This run uses the IHP SG13G2 PDK with a modified .lib file. The gates' delay, capacitance and power values were changed, so the results differ from those of the original IHP SG13G2. The other PDK files (.lef, .gds, wire RC) are unchanged.

===== src/rtl/multi_pkg.sv =====
`default_nettype none
// ============================================================================
// Module   : multi_pkg
// Brief    : Shared state encoding and default operand width for multi_seq.
// Revision : 1.0  initial release
// ============================================================================
package multi_pkg;

  localparam int MULTI_N_DEF = 4;

  typedef enum logic [1:0] {
    IDLE = 2'd0,
    RUN  = 2'd1,
    DONE = 2'd2
  } state_t;

endpackage : multi_pkg
`default_nettype wire


===== src/rtl/multi_addshift.sv =====
`default_nettype none
// ============================================================================
// Module   : multi_addshift
// Brief    : One shift-add multiplication step: conditional add into the upper
//            accumulator half, then a one-bit right shift of {acc_hi, mplier}.
// Revision : 1.0  initial release
// ============================================================================
module multi_addshift #(
  parameter int N = 4
) (
  input  logic [N-1:0] mcand,
  input  logic [N-1:0] acc_hi,
  input  logic [N-1:0] mplier,
  output logic [N-1:0] acc_hi_next,
  output logic [N-1:0] mplier_next
);

  // N+1 bits so the carry of the add survives into the shift
  logic [N:0] sum;

  always_comb begin
    sum         = {1'b0, acc_hi} + (mplier[0] ? {1'b0, mcand} : '0);
    acc_hi_next = sum[N:1];
    mplier_next = {sum[0], mplier[N-1:1]};
  end

endmodule : multi_addshift
`default_nettype wire


===== src/rtl/multi_seq.sv =====
`default_nettype none
// ============================================================================
// Module   : multi_seq
// Brief    : Sequential shift-add multiplier, one multiplier bit per cycle,
//            fixed latency N. Define MULTI_SIGNED_EN for two's complement.
// Revision : 1.0  initial release
// ============================================================================
module multi_seq
  import multi_pkg::*;
#(
  parameter int N  = MULTI_N_DEF,
  parameter int CW = $clog2(N + 1)
) (
  input  logic           clk,
  input  logic           rst,
  input  logic           start,
  input  logic [N-1:0]   A,
  input  logic [N-1:0]   B,
  output logic           busy,
  output logic           done,
  output logic [2*N-1:0] P
);

  state_t          state;
  logic [CW-1:0]   cnt;
  logic [N-1:0]    mcand;
  logic [N-1:0]    acc_hi;
  logic [N-1:0]    mplier;
  logic [N-1:0]    acc_hi_next;
  logic [N-1:0]    mplier_next;
  logic [N-1:0]    cap_a;
  logic [N-1:0]    cap_b;
  logic [2*N-1:0]  result;
  logic            capture;

  assign capture = (state != RUN) && start;

  multi_addshift #(.N(N)) u_step (
    .mcand       (mcand),
    .acc_hi      (acc_hi),
    .mplier      (mplier),
    .acc_hi_next (acc_hi_next),
    .mplier_next (mplier_next)
  );

`ifdef MULTI_SIGNED_EN
  // Iterate on magnitudes; the product sign is restored at load time
  logic neg;

  always_comb begin
    cap_a  = A[N-1] ? (~A + 1'b1) : A;
    cap_b  = B[N-1] ? (~B + 1'b1) : B;
    result = neg ? (~{acc_hi_next, mplier_next} + 1'b1)
                 : {acc_hi_next, mplier_next};
  end

  always_ff @(posedge clk) begin
    if (rst) begin
      neg <= 1'b0;
    end else if (capture) begin
      neg <= A[N-1] ^ B[N-1];
    end
  end
`else
  always_comb begin
    cap_a  = A;
    cap_b  = B;
    result = {acc_hi_next, mplier_next};
  end
`endif

  always_ff @(posedge clk) begin
    if (rst) begin
      state  <= IDLE;
      busy   <= 1'b0;
      done   <= 1'b0;
      P      <= '0;
      cnt    <= '0;
      mcand  <= '0;
      acc_hi <= '0;
      mplier <= '0;
    end else begin
      case (state)
        IDLE, DONE: begin
          done <= 1'b0;
          if (capture) begin
            mcand  <= cap_a;
            mplier <= cap_b;
            acc_hi <= '0;
            cnt    <= '0;
            busy   <= 1'b1;
            state  <= RUN;
          end else begin
            busy  <= 1'b0;
            state <= IDLE;
          end
        end
        RUN: begin
          acc_hi <= acc_hi_next;
          mplier <= mplier_next;
          cnt    <= cnt + 1'b1;
          // Final iteration: the step output already holds the full product
          if (cnt == CW'(N - 1)) begin
            P     <= result;
            done  <= 1'b1;
            busy  <= 1'b0;
            state <= DONE;
          end
        end
        default: begin
          busy  <= 1'b0;
          done  <= 1'b0;
          state <= IDLE;
        end
      endcase
    end
  end

endmodule : multi_seq
`default_nettype wire


===== config.mk =====
export PLATFORM = ihp-sg13g2
export DESIGN_NAME = multi_seq
export DESIGN_NICKNAME = d
export VERILOG_FILES = /design/src/rtl/multi_pkg.sv /design/src/rtl/multi_addshift.sv /design/src/rtl/multi_seq.sv
export SDC_FILE = /design/constraint.sdc
export NUM_CORES = 1
export LEC_CHECK = 0
export BUFFER_PORTS_ARGS = -buffer_cell sg13g2_buf_2
export CORE_MARGIN = 17
export CORE_UTILIZATION = 30
export CTS_CLUSTER_DIAMETER = 40
export DETAILED_ROUTE_END_ITERATION = 7
export LIB_FILES = /design/modified/sg13g2_stdcell_typ_1p20V_25C.lib
export RECOVER_POWER = 50
export SLEW_MARGIN = 15
export SYNTH_ARGS = -nofsm -noshare
export SYNTH_HDL_FRONTEND = slang
export SYNTH_SLANG_ARGS = --single-unit

===== constraint.sdc =====
create_clock -name clk -period 1.7 [get_ports clk]
set_input_delay 0.34 -clock clk [delete_from_list [all_inputs] [get_ports clk]]
set_output_delay 0.34 -clock clk [all_outputs]
set_load 0.005 [all_outputs]

===== ihp-sg13g2_excerpts/config.mk =====
# Excerpt of ihp-sg13g2/config.mk
# A value set with ?= is a default, which the design's own settings replace.
export DONT_USE_CELLS += \
sg13g2_lgcp_1 \
sg13g2_sighold \
sg13g2_slgcp_1 \
sg13g2_dfrbp_2
export MIN_ROUTING_LAYER    ?= Metal2
export MAX_ROUTING_LAYER    ?= Metal5

===== ihp-sg13g2_excerpts/tech.lef =====
# Excerpt of ihp-sg13g2/lef/sg13g2_tech.lef
LAYER Metal2
  TYPE ROUTING ;
  DIRECTION VERTICAL ;
  PITCH 0.48 ;
  WIDTH 0.20 ;
END Metal2
LAYER Metal3
  TYPE ROUTING ;
  DIRECTION HORIZONTAL ;
  PITCH 0.42 ;
  WIDTH 0.20 ;
END Metal3
LAYER Metal4
  TYPE ROUTING ;
  DIRECTION VERTICAL ;
  PITCH 0.48 ;
  WIDTH 0.20 ;
END Metal4
LAYER Metal5
  TYPE ROUTING ;
  DIRECTION HORIZONTAL ;
  PITCH 0.42 ;
  WIDTH 0.20 ;
END Metal5
# Excerpt of ihp-sg13g2/lef/sg13g2_stdcell.lef
SITE CoreSite
  CLASS CORE ;
  SIZE 0.48 BY 3.78 ;
END CoreSite

===== ihp-sg13g2_excerpts/setRC.tcl =====
# Excerpt of ihp-sg13g2/setRC.tcl
# Resistance in kohm and capacitance in pF, per um of wire. Final timing uses extracted values instead.
set_layer_rc -layer Metal2 -resistance 2.53519E-03 -capacitance 1.69121E-04
set_layer_rc -layer Metal3 -resistance 1.54329E-03 -capacitance 1.82832E-04
set_layer_rc -layer Metal4 -resistance 6.31424E-04 -capacitance 1.66454E-04
set_layer_rc -layer Metal5 -resistance 6.84051E-04 -capacitance 8.57431E-05
set_wire_rc -signal -resistance 2.07259E-03 -capacitance 1.73072E-04
set_wire_rc -clock -resistance 2.48603E-03 -capacitance 1.44812E-04

===== ihp-sg13g2_excerpts/modified/cells.lib =====
/* Modified .lib (not the original IHP SG13G2 values) */
/* Excerpt of the modified library that the flow read. It holds, for a selection of cell families,
   the type with the most instances after synthesis of run 1. Some cells of the worst setup path
   after synthesis of run 1 are included. Delay tables are given for some arcs of that path, cut to
   the rows and columns near its slews and loads. Where several tables fit an arc's edges, the
   slowest sets its delay; tables that set no delay on this path are left out. Further tables are
   examples, with their first few index points only. Everything else is left out. */
/* /design/modified/sg13g2_stdcell_typ_1p20V_25C.lib (modified) */
library (sg13g2_stdcell_typ_1p20V_25C) {
  delay_model : table_lookup;
  capacitive_load_unit (1,pf);
  leakage_power_unit : "1pW";
  time_unit : "1ns";
  voltage_unit : "1V";
  input_threshold_pct_fall : 50;
  input_threshold_pct_rise : 50;
  nom_voltage : 1.2;
  output_threshold_pct_fall : 50;
  output_threshold_pct_rise : 50;
  slew_lower_threshold_pct_fall : 20;
  slew_lower_threshold_pct_rise : 20;
  slew_upper_threshold_pct_fall : 80;
  slew_upper_threshold_pct_rise : 80;
  power_lut_template (POWER_7x7ds1) {
    variable_1 : input_transition_time;
    variable_2 : total_output_net_capacitance;
  }
  lu_table_template (TIMING_DELAY_7x7ds1) {
    variable_1 : input_net_transition;
    variable_2 : total_output_net_capacitance;
  }
  power_lut_template (passive_POWER_7x1ds1) {
    variable_1 : input_transition_time;
  }
  cell (sg13g2_a21oi_1) {
    area : 9.072;
    cell_leakage_power : 135.083;
    pin (Y) {
      direction : "output";
      function : "!((A1*A2)+B1)";
      internal_power () {
        related_pin : "B1";
        rise_power (POWER_7x7ds1) {
          index_1 ("0.0186, 0.0966, 0.174");
          index_2 ("0.001, 0.0234, 0.039");
          values ( \
            "0.0030426, 0.00364966, 0.00359366", \
            "0.00296195, 0.00331201, 0.00337718", \
            "0.00317088, 0.00320815, 0.00328888" \
          );
        }
      }
    }
    pin (A1) {
      direction : "input";
      capacitance : 0.00313448;
      rise_capacitance : 0.00310536;
      fall_capacitance : 0.0031636;
    }
    pin (A2) {
      direction : "input";
      capacitance : 0.00317147;
      rise_capacitance : 0.00321965;
      fall_capacitance : 0.00312329;
    }
    pin (B1) {
      direction : "input";
      capacitance : 0.00299342;
      rise_capacitance : 0.00306675;
      fall_capacitance : 0.0029201;
    }
  }
  cell (sg13g2_a221oi_1) {
    area : 14.5152;
    pin (Y) {
      direction : "output";
      function : "!((A1*A2)+(B1*B2)+C1)";
      timing () {
        related_pin : "B2";
        timing_sense : negative_unate;
        timing_type : combinational;
        when : "(A1 * !A2 * B1 * !C1)";
        cell_rise (TIMING_DELAY_7x7ds1) {
          index_1 ("0.0186, 0.0966");
          index_2 ("0.001, 0.0234, 0.039");
          values ( \
            "0.177104, 0.506385, 0.732852", \
            "0.224841, 0.557024, 0.78404" \
          );
        }
      }
    }
    pin (A1) {
      direction : "input";
      capacitance : 0.00308521;
      rise_capacitance : 0.0030589;
      fall_capacitance : 0.00311152;
    }
    pin (A2) {
      direction : "input";
      capacitance : 0.00312257;
      rise_capacitance : 0.00317279;
      fall_capacitance : 0.00307236;
    }
    pin (B1) {
      direction : "input";
      capacitance : 0.00304151;
      rise_capacitance : 0.00303286;
      fall_capacitance : 0.00305016;
    }
    pin (B2) {
      direction : "input";
      capacitance : 0.00314141;
      rise_capacitance : 0.00320866;
      fall_capacitance : 0.00307418;
    }
    pin (C1) {
      direction : "input";
      capacitance : 0.00297014;
      rise_capacitance : 0.0030507;
      fall_capacitance : 0.00288957;
    }
  }
  cell (sg13g2_and2_1) {
    area : 9.072;
    cell_leakage_power : 158.251;
    pin (X) {
      direction : "output";
      function : "(A*B)";
    }
    pin (A) {
      direction : "input";
      capacitance : 0.00333075;
      rise_capacitance : 0.00333312;
      fall_capacitance : 0.00332837;
    }
    pin (B) {
      direction : "input";
      capacitance : 0.00332232;
      rise_capacitance : 0.00339224;
      fall_capacitance : 0.00325239;
    }
  }
  cell (sg13g2_and2_2) {
    area : 10.8864;
    pin (X) {
      direction : "output";
      function : "(A*B)";
      timing () {
        related_pin : "B";
        timing_sense : positive_unate;
        timing_type : combinational;
        cell_fall (TIMING_DELAY_7x7ds1) {
          index_1 ("0.0186, 0.0966");
          index_2 ("0.001, 0.0468, 0.078");
          values ( \
            "0.116215, 0.217107, 0.272544", \
            "0.178068, 0.280313, 0.335807" \
          );
        }
      }
    }
    pin (A) {
      direction : "input";
      capacitance : 0.00332562;
      rise_capacitance : 0.00333086;
      fall_capacitance : 0.00332037;
    }
    pin (B) {
      direction : "input";
      capacitance : 0.00334472;
      rise_capacitance : 0.00342095;
      fall_capacitance : 0.00326849;
    }
  }
  cell (sg13g2_buf_1) {
    area : 7.2576;
    cell_leakage_power : 119.142;
    pin (X) {
      direction : "output";
      function : "A";
      timing () {
        related_pin : "A";
        timing_sense : positive_unate;
        timing_type : combinational;
        cell_rise (TIMING_DELAY_7x7ds1) {
          index_1 ("0.0186, 0.0966");
          index_2 ("0.001, 0.0234, 0.039");
          values ( \
            "0.05318, 0.123387, 0.170013", \
            "0.0887825, 0.159674, 0.206376" \
          );
        }
      }
    }
    pin (A) {
      direction : "input";
      capacitance : 0.00330455;
      rise_capacitance : 0.00334739;
      fall_capacitance : 0.00326171;
    }
  }
  cell (sg13g2_dfrbpq_1) {
    area : 48.9888;
    cell_leakage_power : 469.675;
    pin (Q) {
      direction : "output";
      function : "IQ";
      timing () {
        related_pin : "CLK";
        timing_sense : non_unate;
        timing_type : rising_edge;
        cell_fall (TIMING_DELAY_7x7ds1) {
          index_1 ("0.0186, 0.0966");
          index_2 ("0.001, 0.0234");
          values ( \
            "0.172799, 0.234212", \
            "0.214921, 0.276475" \
          );
        }
      }
    }
    pin (CLK) {
      direction : "input";
      capacitance : 0.00301895;
      rise_capacitance : 0.00323659;
      fall_capacitance : 0.00276504;
      internal_power () {
        rise_power (passive_POWER_7x1ds1) {
          index_1 ("0.0186, 0.0966, 0.174");
          values ( \
            "0.0128143, 0.0123662, 0.0123968" \
          );
        }
      }
    }
    pin (D) {
      direction : "input";
      capacitance : 0.00154739;
      rise_capacitance : 0.00153639;
      fall_capacitance : 0.00155839;
    }
    pin (RESET_B) {
      direction : "input";
      capacitance : 0.00554446;
      rise_capacitance : 0.00555528;
      fall_capacitance : 0.00553543;
    }
    ff (IQ,IQN) {
      clear : "RESET_B'";
      clocked_on : "CLK";
      next_state : "D";
    }
  }
  cell (sg13g2_inv_1) {
    area : 5.4432;
    cell_leakage_power : 50.4026;
    pin (Y) {
      direction : "output";
      function : "!(A)";
      timing () {
        related_pin : "A";
        timing_sense : negative_unate;
        timing_type : combinational;
        cell_rise (TIMING_DELAY_7x7ds1) {
          index_1 ("0.0186, 0.0966, 0.174");
          index_2 ("0.001, 0.0234, 0.039");
          values ( \
            "0.0312583, 0.129043, 0.194768", \
            "0.0605468, 0.193616, 0.26196", \
            "0.0751781, 0.244766, 0.32108" \
          );
        }
      }
    }
    pin (A) {
      direction : "input";
      capacitance : 0.00435852;
      rise_capacitance : 0.00443718;
      fall_capacitance : 0.00427988;
    }
  }
  cell (sg13g2_nand2_1) {
    area : 7.2576;
    cell_leakage_power : 59.3093;
    pin (Y) {
      direction : "output";
      function : "!(A*B)";
      timing () {
        related_pin : "A";
        timing_sense : negative_unate;
        timing_type : combinational;
        cell_rise (TIMING_DELAY_7x7ds1) {
          index_1 ("0.0186, 0.0966");
          index_2 ("0.001, 0.0234");
          values ( \
            "0.0368032, 0.140714", \
            "0.0708031, 0.209811" \
          );
        }
      }
      internal_power () {
        related_pin : "B";
        rise_power (POWER_7x7ds1) {
          index_1 ("0.0186, 0.0966, 0.174");
          index_2 ("0.001, 0.0234");
          values ( \
            "0.00237851, 0.00255841", \
            "0.00219249, 0.00239242", \
            "0.00233435, 0.00231723" \
          );
        }
      }
    }
    pin (A) {
      direction : "input";
      capacitance : 0.00331882;
      rise_capacitance : 0.00336679;
      fall_capacitance : 0.00327085;
    }
    pin (B) {
      direction : "input";
      capacitance : 0.00342484;
      rise_capacitance : 0.00356043;
      fall_capacitance : 0.00328923;
    }
  }
  cell (sg13g2_nor2_1) {
    area : 7.2576;
    cell_leakage_power : 105.313;
    pin (Y) {
      direction : "output";
      function : "!(A+B)";
    }
    pin (A) {
      direction : "input";
      capacitance : 0.00364882;
      rise_capacitance : 0.00361462;
      fall_capacitance : 0.00368302;
    }
    pin (B) {
      direction : "input";
      capacitance : 0.00350287;
      rise_capacitance : 0.00359132;
      fall_capacitance : 0.00341441;
    }
  }
  cell (sg13g2_nor3_1) {
    area : 9.072;
    pin (Y) {
      direction : "output";
      function : "!(A+B+C)";
      timing () {
        related_pin : "A";
        timing_sense : negative_unate;
        timing_type : combinational;
        cell_fall (TIMING_DELAY_7x7ds1) {
          index_1 ("0.0966, 0.174, 0.3294, 0.6408");
          index_2 ("0.001, 0.0234");
          values ( \
            "0.10621, 0.226211", \
            "0.139467, 0.291213", \
            "0.185117, 0.390046", \
            "0.246406, 0.534487" \
          );
        }
      }
    }
    pin (A) {
      direction : "input";
      capacitance : 0.00361318;
      rise_capacitance : 0.00356416;
      fall_capacitance : 0.00366218;
    }
    pin (B) {
      direction : "input";
      capacitance : 0.00362671;
      rise_capacitance : 0.00361518;
      fall_capacitance : 0.00363826;
    }
    pin (C) {
      direction : "input";
      capacitance : 0.00347851;
      rise_capacitance : 0.00357142;
      fall_capacitance : 0.00338561;
    }
  }
  cell (sg13g2_nor4_2) {
    area : 21.7728;
    pin (Y) {
      direction : "output";
      function : "!(A+B+C+D)";
      timing () {
        related_pin : "C";
        timing_sense : negative_unate;
        timing_type : combinational;
        cell_rise (TIMING_DELAY_7x7ds1) {
          index_1 ("0.174, 0.3294");
          index_2 ("0.001, 0.0468");
          values ( \
            "0.235944, 0.750451", \
            "0.277033, 0.839036" \
          );
        }
      }
      timing () {
        related_pin : "D";
        timing_sense : negative_unate;
        timing_type : combinational;
        cell_fall (TIMING_DELAY_7x7ds1) {
          index_1 ("0.174, 0.3294, 0.6408");
          index_2 ("0.001, 0.0468, 0.078");
          values ( \
            "0.107338, 0.284474, 0.362875", \
            "0.133957, 0.378965, 0.479131", \
            "0.165433, 0.516722, 0.654275" \
          );
        }
      }
    }
    pin (A) {
      direction : "input";
      capacitance : 0.00691066;
      rise_capacitance : 0.00683082;
      fall_capacitance : 0.00699048;
    }
    pin (B) {
      direction : "input";
      capacitance : 0.00686059;
      rise_capacitance : 0.00683977;
      fall_capacitance : 0.0068814;
    }
    pin (C) {
      direction : "input";
      capacitance : 0.00680647;
      rise_capacitance : 0.00684018;
      fall_capacitance : 0.00677276;
    }
    pin (D) {
      direction : "input";
      capacitance : 0.00664076;
      rise_capacitance : 0.00686242;
      fall_capacitance : 0.00641911;
    }
  }
  cell (sg13g2_o21ai_1) {
    area : 9.072;
    cell_leakage_power : 73.4512;
    pin (Y) {
      direction : "output";
      function : "!((A1+A2)*B1)";
      timing () {
        related_pin : "A1";
        timing_sense : negative_unate;
        timing_type : combinational;
        cell_rise (TIMING_DELAY_7x7ds1) {
          index_1 ("0.0186, 0.0966, 0.174");
          index_2 ("0.001, 0.0234, 0.039");
          values ( \
            "0.0668415, 0.223627, 0.330984", \
            "0.0953483, 0.256032, 0.363672", \
            "0.113884, 0.283765, 0.391799" \
          );
        }
      }
    }
    pin (A1) {
      direction : "input";
      capacitance : 0.00458531;
      rise_capacitance : 0.00471128;
      fall_capacitance : 0.00445933;
    }
    pin (A2) {
      direction : "input";
      capacitance : 0.00454322;
      rise_capacitance : 0.00479745;
      fall_capacitance : 0.00428898;
    }
    pin (B1) {
      direction : "input";
      capacitance : 0.0043651;
      rise_capacitance : 0.00448748;
      fall_capacitance : 0.00424271;
    }
  }
  cell (sg13g2_or2_1) {
    area : 9.072;
    cell_leakage_power : 98.8097;
    pin (X) {
      direction : "output";
      function : "(A+B)";
      timing () {
        related_pin : "A";
        timing_sense : positive_unate;
        timing_type : combinational;
        cell_rise (TIMING_DELAY_7x7ds1) {
          index_1 ("0.0186, 0.0966");
          index_2 ("0.001, 0.0234");
          values ( \
            "0.0665127, 0.144362", \
            "0.110366, 0.188833" \
          );
        }
      }
    }
    pin (A) {
      direction : "input";
      capacitance : 0.00370312;
      rise_capacitance : 0.00368895;
      fall_capacitance : 0.00371728;
    }
    pin (B) {
      direction : "input";
      capacitance : 0.00344568;
      rise_capacitance : 0.00352344;
      fall_capacitance : 0.00336791;
    }
  }
  cell (sg13g2_tiehi) {
    area : 7.2576;
    cell_leakage_power : 49.3562;
    pin (L_HI) {
      direction : "output";
      function : "1";
    }
  }
  cell (sg13g2_xor2_1) {
    area : 14.5152;
    cell_leakage_power : 197.754;
    pin (X) {
      direction : "output";
      function : "(A^B)";
      timing () {
        related_pin : "A";
        timing_sense : non_unate;
        timing_type : combinational;
        cell_rise (TIMING_DELAY_7x7ds1) {
          index_1 ("0.0186, 0.0966, 0.174");
          index_2 ("0.001, 0.0234");
          values ( \
            "0.106882, 0.347014", \
            "0.158958, 0.407256", \
            "0.190827, 0.457967" \
          );
        }
      }
    }
    pin (A) {
      direction : "input";
      capacitance : 0.00712413;
      rise_capacitance : 0.00720893;
      fall_capacitance : 0.00703933;
    }
    pin (B) {
      direction : "input";
      capacitance : 0.00636816;
      rise_capacitance : 0.00646879;
      fall_capacitance : 0.00626752;
    }
  }
}

(results with the modified .lib)
Word level (Yosys, flattened, before mapping) --
Cells that the tools add are included.
Word-level totals: register bits 27
Cells by class: add/subtract/negate cells 2, equal/unequal tests 6, multiplexer cells 13, bitwise gates (word level) 1, reductions and logical operators 8
Operators by type and width (count):
- case mux 4 bit (2 select lines) | 2
- two-way mux 4 bit | 3
- case mux 3 bit (2 select lines) | 1
- AND reduction 2 bit | 3
- adder 4 x 5 -> 5 bit | 1
- inequality test 2 bit (second input constant) | 2
- case mux 2 bit (2 select lines) | 1
- OR reduction 2 bit | 2
- adder 3 x 1 -> 3 bit (second input constant) | 1
- == test 3 x 2 -> 1 bit (second input constant) | 1
- two-way mux 1 bit | 3
- two-way mux 3 bit | 1
- == test 2 x 1 -> 1 bit (second input constant) | 1
- == test 2 bit (second input constant) | 1
- zero test 2 bit | 1
- two-way mux 2 bit | 1
- inequality test 2 x 1 -> 1 bit (second input constant) | 1
- case mux 1 bit (2 select lines) | 1
- nonzero test 2 bit | 1
- logical AND 1 bit | 1
- inverter 1 bit | 1

Logic depth before layout (Yosys ltp) --
Gate-level depths: netlist of run 1.
word-level depth 4, depth in mapped cells 6, gate-level depth less buffers 5

Hierarchy --
A second synthesis of run 1 with hierarchy kept.
Second synthesis, totals: cell total of the unflattened synthesis 158, area, all modules 2569.2 um2
Modules (own cells, without submodules):
- multi_seq | times used 1, cells an instance 126, area an instance 2239.0 um2, seq. area each 1273.7 um2
- multi_addshift | times used 1, cells an instance 32, area an instance 330.2 um2, seq. area each 0.0 um2

Least setup slack after synthesis of run 1 --
OpenSTA, ideal clock, no wires.
path kind reg-to-reg, start register acc_hi[0], end register P[6], library setup time 0.163 ns, arrival time 1.542 ns, required time 1.537 ns, path slack -0.005 ns, stages on the path, launching flop included 6, buffers on the path 0, clock period less this slack 1.705 ns, cells stage by stage dfrbpq_1 and2_2 a221oi_1 nor4_2 nor4_2 nor3_1
Between the ends: longest elaborated chain between the ends 1
Ends and longest elaborated chain:
- start: declaration | line multi_seq.sv:27 | logic [N-1:0] acc_hi;
- start signal: assignment | line multi_seq.sv:99 | acc_hi <= acc_hi_next;
- adder 4 x 5 -> 5 bit | line multi_addshift.sv:22 | sum = {1'b0, acc_hi} + (mplier[0] ? {1'b0, mcand} : '0);
- end signal: assignment | line multi_seq.sv:104 | P <= result;
- end: declaration | line multi_seq.sv:21 | output logic [2*N-1:0] P
No other way between the ends. A chain may end at the register's enable or synchronous reset.

Worst setup path in the final report of run 1 --
Same ends and word-level chain as after synthesis.

The excerpt's cells in the synthesized netlist of run 1 --
Cells by type:
- nand2_1 | count 29, area of all instances 210.5 um2
- dfrbpq_1 | count 26, area of all instances 1273.7 um2
- a21oi_1 | count 26, area of all instances 235.9 um2
- nor2_1 | count 16, area of all instances 116.1 um2
- o21ai_1 | count 11, area of all instances 99.8 um2
- nor3_1 | count 6, area of all instances 54.4 um2
- buf_1 | count 5, area of all instances 36.3 um2
- or2_1 | count 3, area of all instances 27.2 um2
- inv_1 | count 3, area of all instances 16.3 um2
- nor4_2 | count 2, area of all instances 43.5 um2
- a221oi_1 | count 2, area of all instances 29.0 um2
- xor2_1 | count 2, area of all instances 29.0 um2
- and2_1 | count 2, area of all instances 18.1 um2
- and2_2 | count 1, area of all instances 10.9 um2
- tiehi | count 1, area of all instances 7.3 um2
- types not in the excerpt (16) | count 26, area of all instances 297.5 um2
- total | count 161, area of all instances 2505.6 um2

Cell delays on the worst setup path before layout of run 1 --
OpenSTA, ideal clock, no wires.
Start of the path: path kind reg-to-reg, launch clock arrival 0.0000 ns
Arc by arc:
- dfrbpq_1 | pins CLK->Q, edges rise->fall, slew at the input 0.0000 ns, load 0.0166 pF, arc delay 0.2056 ns
- and2_2 | pins B->X, edges fall->fall, slew at the input 0.0664 ns, load 0.0093 pF, arc delay 0.1727 ns
- a221oi_1 | pins B2->Y, edges fall->rise, slew at the input 0.0492 ns, load 0.0223 pF, arc delay 0.5096 ns
- nor4_2 | pins D->Y, edges rise->fall, slew at the input 0.5651 ns, load 0.0112 pF, arc delay 0.2305 ns
- nor4_2 | pins C->Y, edges fall->rise, slew at the input 0.2000 ns, load 0.0036 pF, arc delay 0.2721 ns
- nor3_1 | pins A->Y, edges rise->fall, slew at the input 0.2010 ns, load 0.0016 pF, arc delay 0.1514 ns
End of the path: arrival time 1.5419 ns, required time 1.5368 ns, path slack -0.0051 ns

(results with the modified .lib)
==> results.json, run 1 <==
{
  "grt_antenna_before_repair": 0,
  "fin_crit_sh_pct": 93.8,
  "avgViaCountPerCell": 5.33,
  "drc": 0,
  "synth_compound_gate_area_share_pct": 15.9,
  "stdcell_area_um2": 3120,
  "period_needed_ns": 1.59,
  "cts_root_buf": "buf_4",
  "synth.cell_area_um2": 2510,
  "maxCapViolCount": 0,
  "clk_latency_ns": 0.23,
  "regToRegStartpoint": "acc_hi[0]",
  "finalHoldWorstSlack_ns": 0.350,
  "wirelength_um": 4660,
  "fin_skew_ns": 0.00605,
  "synthSimpleGateAreaFrac_pct": 29.1,
  "cts_tree": "built",
  "synthMuxAreaShare_pct": 0,
  "yosys_most_used_dff": "dfrbpq_1",
  "seq_area_frac_synth_pct": 50.8,
  "cp_max_fo": 4,
  "reg2reg_slack_ns": 0.11,
  "ys.warnings.count": 1,
  "grt_pass1_vias": 1267,
  "cp_slowest_cell": "nor4_2",
  "syn_to_final_growth_pct": 24.4,
  "clock-sinks": 26,
  "port_buffers": 20,
  "pwr-share-clk_pct": 20.1,
  "drt_iter0_drc": 65,
  "cp.required_ns": 1.75,
  "synth_xor_xnor_area_share_pct": 1.74,
  "finalSetupViolations": 0,
  "grt_start_max_net_pins": 9,
  "post_dp_cell_area_um2": 2970,
  "cpLargestDelayFamily": "simple AND/OR/NAND/NOR gates",
  "power_frac_seq_pct": 73.3,
  "clockBufferDepth": 2,
  "tap_cells": 0,
  "final_util_pct": 39.5,
  "status": "finished clean",
  "setup_slack_ns": 0.105,
  "crit_start": "acc_hi[0]",
  "worstRegToRegCells": 6,
  "placed_cells": 220,
  "worstPathArrival_ns": 1.65,
  "finalHoldViolCount": 0,
  "cp.depth": 6,
  "tightest_slew_ns": 0.403,
  "gp_congestion": 0.470,
  "drive_gt1_share_pct": 15.4,
  "p_per_area_nw_per_um2": 432,
  "irDropWorstVdd_mv": 2.68,
  "grt_first_pass_wirelength_um": 7510,
  "slew_viol_final": 0,
  "overflow": 0,
  "r2r_end": "P[6]",
  "grt_usage_pct": 4.33,
  "row_count": 23,
  "fin_nets": 245,
  "h-tree-depth": 2,
  "swShare_pct": 16.1,
  "crit_path_start_kind": "flip-flop",
  "finalSetupTns_ns": 0,
  "cts.reportedPaths.clkPinSlew_ns": 0.06,
  "initial_core_util_pct": 31.8,
  "p_int_mw": 1.13,
  "synth.distinct_cells": 31,
  "ios": 21,
  "synth_area_per_cell_um2": 15.6,
  "hold_path_class": "input pin to flip-flop",
  "criticalPathCategory": "flip-flop to flip-flop",
  "p_total_mw": 1.35,
  "synth_cells": 161,
  "fmax_mhz": 627,
  "worst_path_most_repeated_cell": "nor4_2",
  "ant_nets": 0,
  "switchingPower_uw": 217,
  "die_y_um": 125,
  "antenna_cells": 0,
  "cp-endpoint": "P[6]",
  "fp.dieW_um": 125,
  "die_area_um2": 15700,
  "instances_no_fill": 234,
  "ys_ff_latch": 26,
  "wire_per_inst_um": 19.9,
  "worstHoldPathCells": 2,
  "power_leakage_nw": 265,
  "drv_fanout": 0,
  "worst_setup_path_end_kind": "flip-flop",
  "detail_route.first_pass.iterations": 4,
  "dr_total_vias": 1247,
  "coreArea_um2": 7890,
  "max_stage_delay_ns": 0.33,
  "relSlewSlack_pct": 83.9,
  "cp_num_buf_inv": 1,
  "post-place-ws_ns": 0.0103,
  "crit_chain": "and2_2 > a221oi_1 > buf_2 > nor4_2 > nor4_2 > nor3_1",
  "grt_setup_unrepaired": "false",
  "synth_comb_area_leader": "simple AND/OR/NAND/NOR gates",
  "cts_buffers": 5,
  "combPwrFrac_pct": 6.5,
  "dp_hpwl_um": 3650
}
## placed cells by master (no fill, tap or decap), types with 3 or more instances in the layout
| cell | netlist | layout |
|---|---|---|
| tiehi | 1 | 26 |
| nor2b_1 | 2 | 3 |
| buf_1 | 5 | 30 |
| nand2_1 | 29 | 29 |
| buf_2 | 0 | 18 |
| nand3_1 | 5 | 5 |
| buf_4 | 0 | 5 |
| o21ai_1 | 11 | 11 |
| dfrbpq_2 | 0 | 3 |
| or2_1 | 3 | 3 |
| nor3_1 | 6 | 5 |
| nor2_1 | 16 | 15 |
| inv_1 | 3 | 3 |
| dfrbpq_1 | 26 | 23 |
| a21oi_1 | 26 | 26 |
## cell usage after synthesis (2+ instances only)
cell type  count  share of area, %
xor2_1         2               1.2
a22oi_1        2              0.87
and2_1         2              0.72
a221oi_1       2               1.2
buf_1          5               1.4
dfrbpq_1      26                51
nand3_1        5               1.8
nor2b_1        2              0.72
a21oi_1       26               9.4
nand2b_1       2              0.72
inv_1          3              0.65
nor3_1         6               2.2
nand2_1       29               8.4
nor2b_2        2               1.0
nor2_1        16               4.6
nand4_1        2              0.87
nor4_2         2               1.7
o21ai_1       11               4.0
nand3b_1       2               1.0
or2_1          3               1.1
## kinds of logic (layout without fill, tap and decap cells)
family / Yosys count / after routing
buffers and inverters: 8 / 56
AO/OA/AOI/OAI: 42 / 42
flip-flops: 26 / 26
XOR/XNOR: 3 / 3
other: 1 / 26
AND/OR/NAND/NOR: 81 / 81
## timing repair
action / CTS / global route
hold buffers: 0 / 0
endpoints found under the setup margin: 2 / 5
setup buffers: 1 / 6
gates resized for setup: 1 / 5
hold endpoints to repair: 0 / 0
pin swaps: 1 / 6
## cell type report
cell class	instances	area [um2]
clock buffer	7	87.1
tie	26	189
multi-input combinational	126	1180
fill	522	4770
timing repair buffer	46	367
inverter	3	16.3
sequential	26	1280
## metal layers
metal | track usage, % | wire length (um)
Metal5 | 0 | 0
Metal4 | 0 | 112
Metal3 | 6.51 | 1940
Metal2 | 11.4 | 2600
## power groups by stage
stage          clock network [mW]  registers [mW]  logic, mW
6_report                    0.271           0.989     0.0881
2_1_floorplan                   0            1.00     0.0544
4_1_cts                     0.281           0.987     0.0873
5_1_grt                     0.305           0.988     0.0991
3_5_place_dp                    0            1.00     0.0870
3_3_place_gp                    0            1.00     0.0861
## flip-flops by register name, summed over array words and instances (netlist names)
signal / flops
P: 8
acc_hi: 4
mcand: 4
mplier: 4
cnt: 3
state: 2
done: 1
## how the worst min path moves through the flow
stage / start / to / slack, ns
after floorplan: P[5] / P[5] / 0.37
after global placement: P[5] / P[5] / 0.39
after detailed placement: P[5] / P[5] / 0.39
after CTS: rst / mcand[3] / 0.34
after global routing: rst / mcand[3] / 0.34
final: rst / mcand[3] / 0.35
Power figures use the tool's default switching activity.
==> run 2: changes to the inputs <==
--- a/config.mk
+++ b/config.mk
@@ -5,6 +5,7 @@
 export SDC_FILE = /design/constraint.sdc
 export NUM_CORES = 1
 export LEC_CHECK = 0
+export ABC_AREA = 1
 export BUFFER_PORTS_ARGS = -buffer_cell sg13g2_buf_2
 export CORE_MARGIN = 17
 export CORE_UTILIZATION = 30
(results with the modified .lib)
==> results.json, run 2 <==
{
  "wirelength_um": 3900,
  "synth.cell_area_um2": 2320,
  "grt_first_pass_wirelength_um": 6050,
  "dr_total_vias": 1020,
  "die_area_um2": 14900,
  "fin_crit_sh_pct": 92.8,
  "grt_start_max_net_pins": 9,
  "clock-sinks": 26,
  "status": "finished clean",
  "power_frac_seq_pct": 73.2,
  "row_count": 22,
  "worst_setup_path_end_kind": "flip-flop",
  "synth.distinct_cells": 22,
  "cp.required_ns": 1.79,
  "fillers": 474,
  "cts.reportedPaths.clkPinSlew_ns": 0.06,
  "instances_no_fill": 216,
  "combPwrFrac_pct": 7.1,
  "fin_skew_ns": 0.00392,
  "irDropWorstVdd_mv": 3.02,
  "cts_root_buf": "buf_4",
  "hold_path_class": "input pin to flip-flop",
  "gp_congestion": 0.466,
  "cp_slowest_cell": "dfrbpq_1",
  "dp_hpwl_um": 3190,
  "pwr-share-clk_pct": 19.7,
  "yosysMostFrequentCell": "o21ai_1",
  "synth_xor_xnor_area_share_pct": 1.88,
  "wire_per_inst_um": 18.1,
  "port_buffers": 20,
  "slew_viol_final": 0,
  "setup_slack_ns": 0.123,
  "period_needed_ns": 1.58,
  "crit_path_start_kind": "flip-flop",
  "drc": 0,
  "largest_reg_flops": 8,
  "h-tree-depth": 2,
  "synthMuxAreaShare_pct": 0,
  "ios": 21,
  "power_leakage_nw": 244,
  "switchingPower_uw": 219,
  "swShare_pct": 16.1,
  "p_int_mw": 1.14,
  "grt_usage_pct": 3.80,
  "die_y_um": 122,
  "synth_comb_area_leader": "compound AO/OA/AOI/OAI gates",
  "relSlewSlack_pct": 89.3,
  "maxCapViolCount": 0,
  "crit_chain": "nand3_1 > o21ai_1 > nand2_1 > nand2_1 > nor2b_2 > or2_1 > o21ai_1 > inv_1",
  "grt_antenna_before_repair": 0,
  "cp_num_buf_inv": 1,
  "fp.dieW_um": 122,
  "cp_max_fo": 3,
  "max_stage_delay_ns": 0.26,
  "coreArea_um2": 7260,
  "synth_commonest_cells": "27 x o21ai_1, 26 x dfrbpq_1, 22 x inv_1, 21 x nand2_1, 19 x a21oi_1",
  "synth.top_cells.by_area": "dfrbpq_1 55%, o21ai_1 11%, a21oi_1 7.4%",
  "grt_setup_unrepaired": "true",
  "final_util_pct": 39.8,
  "drive_gt1_share_pct": 20.8,
  "clockBufferDepth": 2,
  "final_common_cell": "o21ai_1",
  "fin_nets": 227,
  "cts_buffers": 5,
  "finalSetupViolations": 0,
  "yosysTopAreaCellShare_pct": 54.8,
  "drt_iter0_drc": 57,
  "top_register": "P",
  "synth_cells": 149,
  "final_cell_mix": "27 x o21ai_1, 26 x tiehi, 25 x dfrbpq_1, 23 x buf_2, 22 x inv_1",
  "yosys_most_used_dff": "dfrbpq_1",
  "ys_ff_latch": 26,
  "placed_cells": 207,
  "seq_area_frac_synth_pct": 54.8,
  "cts_tree": "built",
  "overflow": 0,
  "tap_cells": 0,
  "clk_latency_ns": 0.22,
  "grt_pass1_vias": 1033,
  "yosysTopAreaCell": "dfrbpq_1",
  "initial_core_util_pct": 32.0,
  "synth_compound_gate_area_share_pct": 19.7,
  "antenna_cells": 0,
  "syn_to_final_growth_pct": 24.4,
  "detail_route.first_pass.iterations": 4,
  "drv_fanout": 0,
  "worstPathArrival_ns": 1.67,
  "avgViaCountPerCell": 4.72,
  "ys.warnings.count": 1,
  "tightest_slew_ns": 0.269,
  "cpLargestDelayFamily": "simple AND/OR/NAND/NOR gates",
  "p_per_area_nw_per_um2": 471,
  "ant_nets": 0,
  "finalHoldViolCount": 0,
  "synthSimpleGateAreaFrac_pct": 14.5,
  "criticalPathCategory": "flip-flop to flip-flop",
  "fmax_mhz": 634,
  "post-place-ws_ns": 0.0539,
  "synth_area_per_cell_um2": 15.6
}
==> run 2: through the flow <==
stage               setup TNS, ns  cell area [um2]  power, mW  hold WS (ns)
floorplan                       0             2500       1.07         0.348
global placement                0             2760       1.10         0.371
detailed placement              0             2760       1.10         0.376
CTS                             0             2850       1.37         0.356
global route              -0.0365             2890       1.40         0.357
finish                          0             2890       1.36         0.360
==> run 2: repair_timing <==
item	in CTS	in global routing
endpoints found under the setup margin	0	14
setup buffers	0	2
hold buffers	0	0
gates resized for setup	0	6
==> run 2: tightest hold or removal path, stage by stage <==
cell and delay [ns]:
buf_2 0.06, o21ai_1 0.09, a21oi_1 0.06
==> run 2: layout make-up <==
type / instances / area, um2 / share of cell area, %
Sequential cell: 26 / 1280 / 44.2
Multi-Input combinational cell: 93 / 856 / 29.6
Inverter: 27 / 171 / 5.90
Clock buffer: 7 / 87.1 / 3.02
Tie cell: 26 / 189 / 6.53
Timing Repair Buffer: 37 / 310 / 10.7
==> run 2: power groups by stage <==
stage	logic, mW	registers, mW	clock network [mW]
finish	0.0969	0.996	0.267
global route	0.108	0.996	0.300
CTS	0.0939	0.995	0.277
detailed placement	0.0935	1.01	0
global placement	0.0926	1.01	0
floorplan	0.0609	1.01	0
==> run 2: logic make-up after synthesis <==
group                     count (synthesis)
DFF                                      26
other                                     1
xor gates and xnor gates                  3
and+or+nand+nor                          41
buffers and inverters                    29
AOI/OAI and AO/OA                        49
==> run 2: path summary, 6_finish.rpt <==
path	cells past startpoint	startpoint	end	slack, ns
max	8	acc_hi[0]	P[6]	0.12
min	3	A[0]	mcand[0]	0.36
max reg2reg	8	acc_hi[0]	P[6]	0.12
min reg2reg	2	acc_hi[3]	acc_hi[3]	0.39
==> run 2: metal layers <==
layer | routed length (um) | GRT usage (%)
Metal2 | 2160 | 9.32
Metal3 | 1730 | 6.22
Metal4 | 14 | 0
Metal5 | 0 | 0
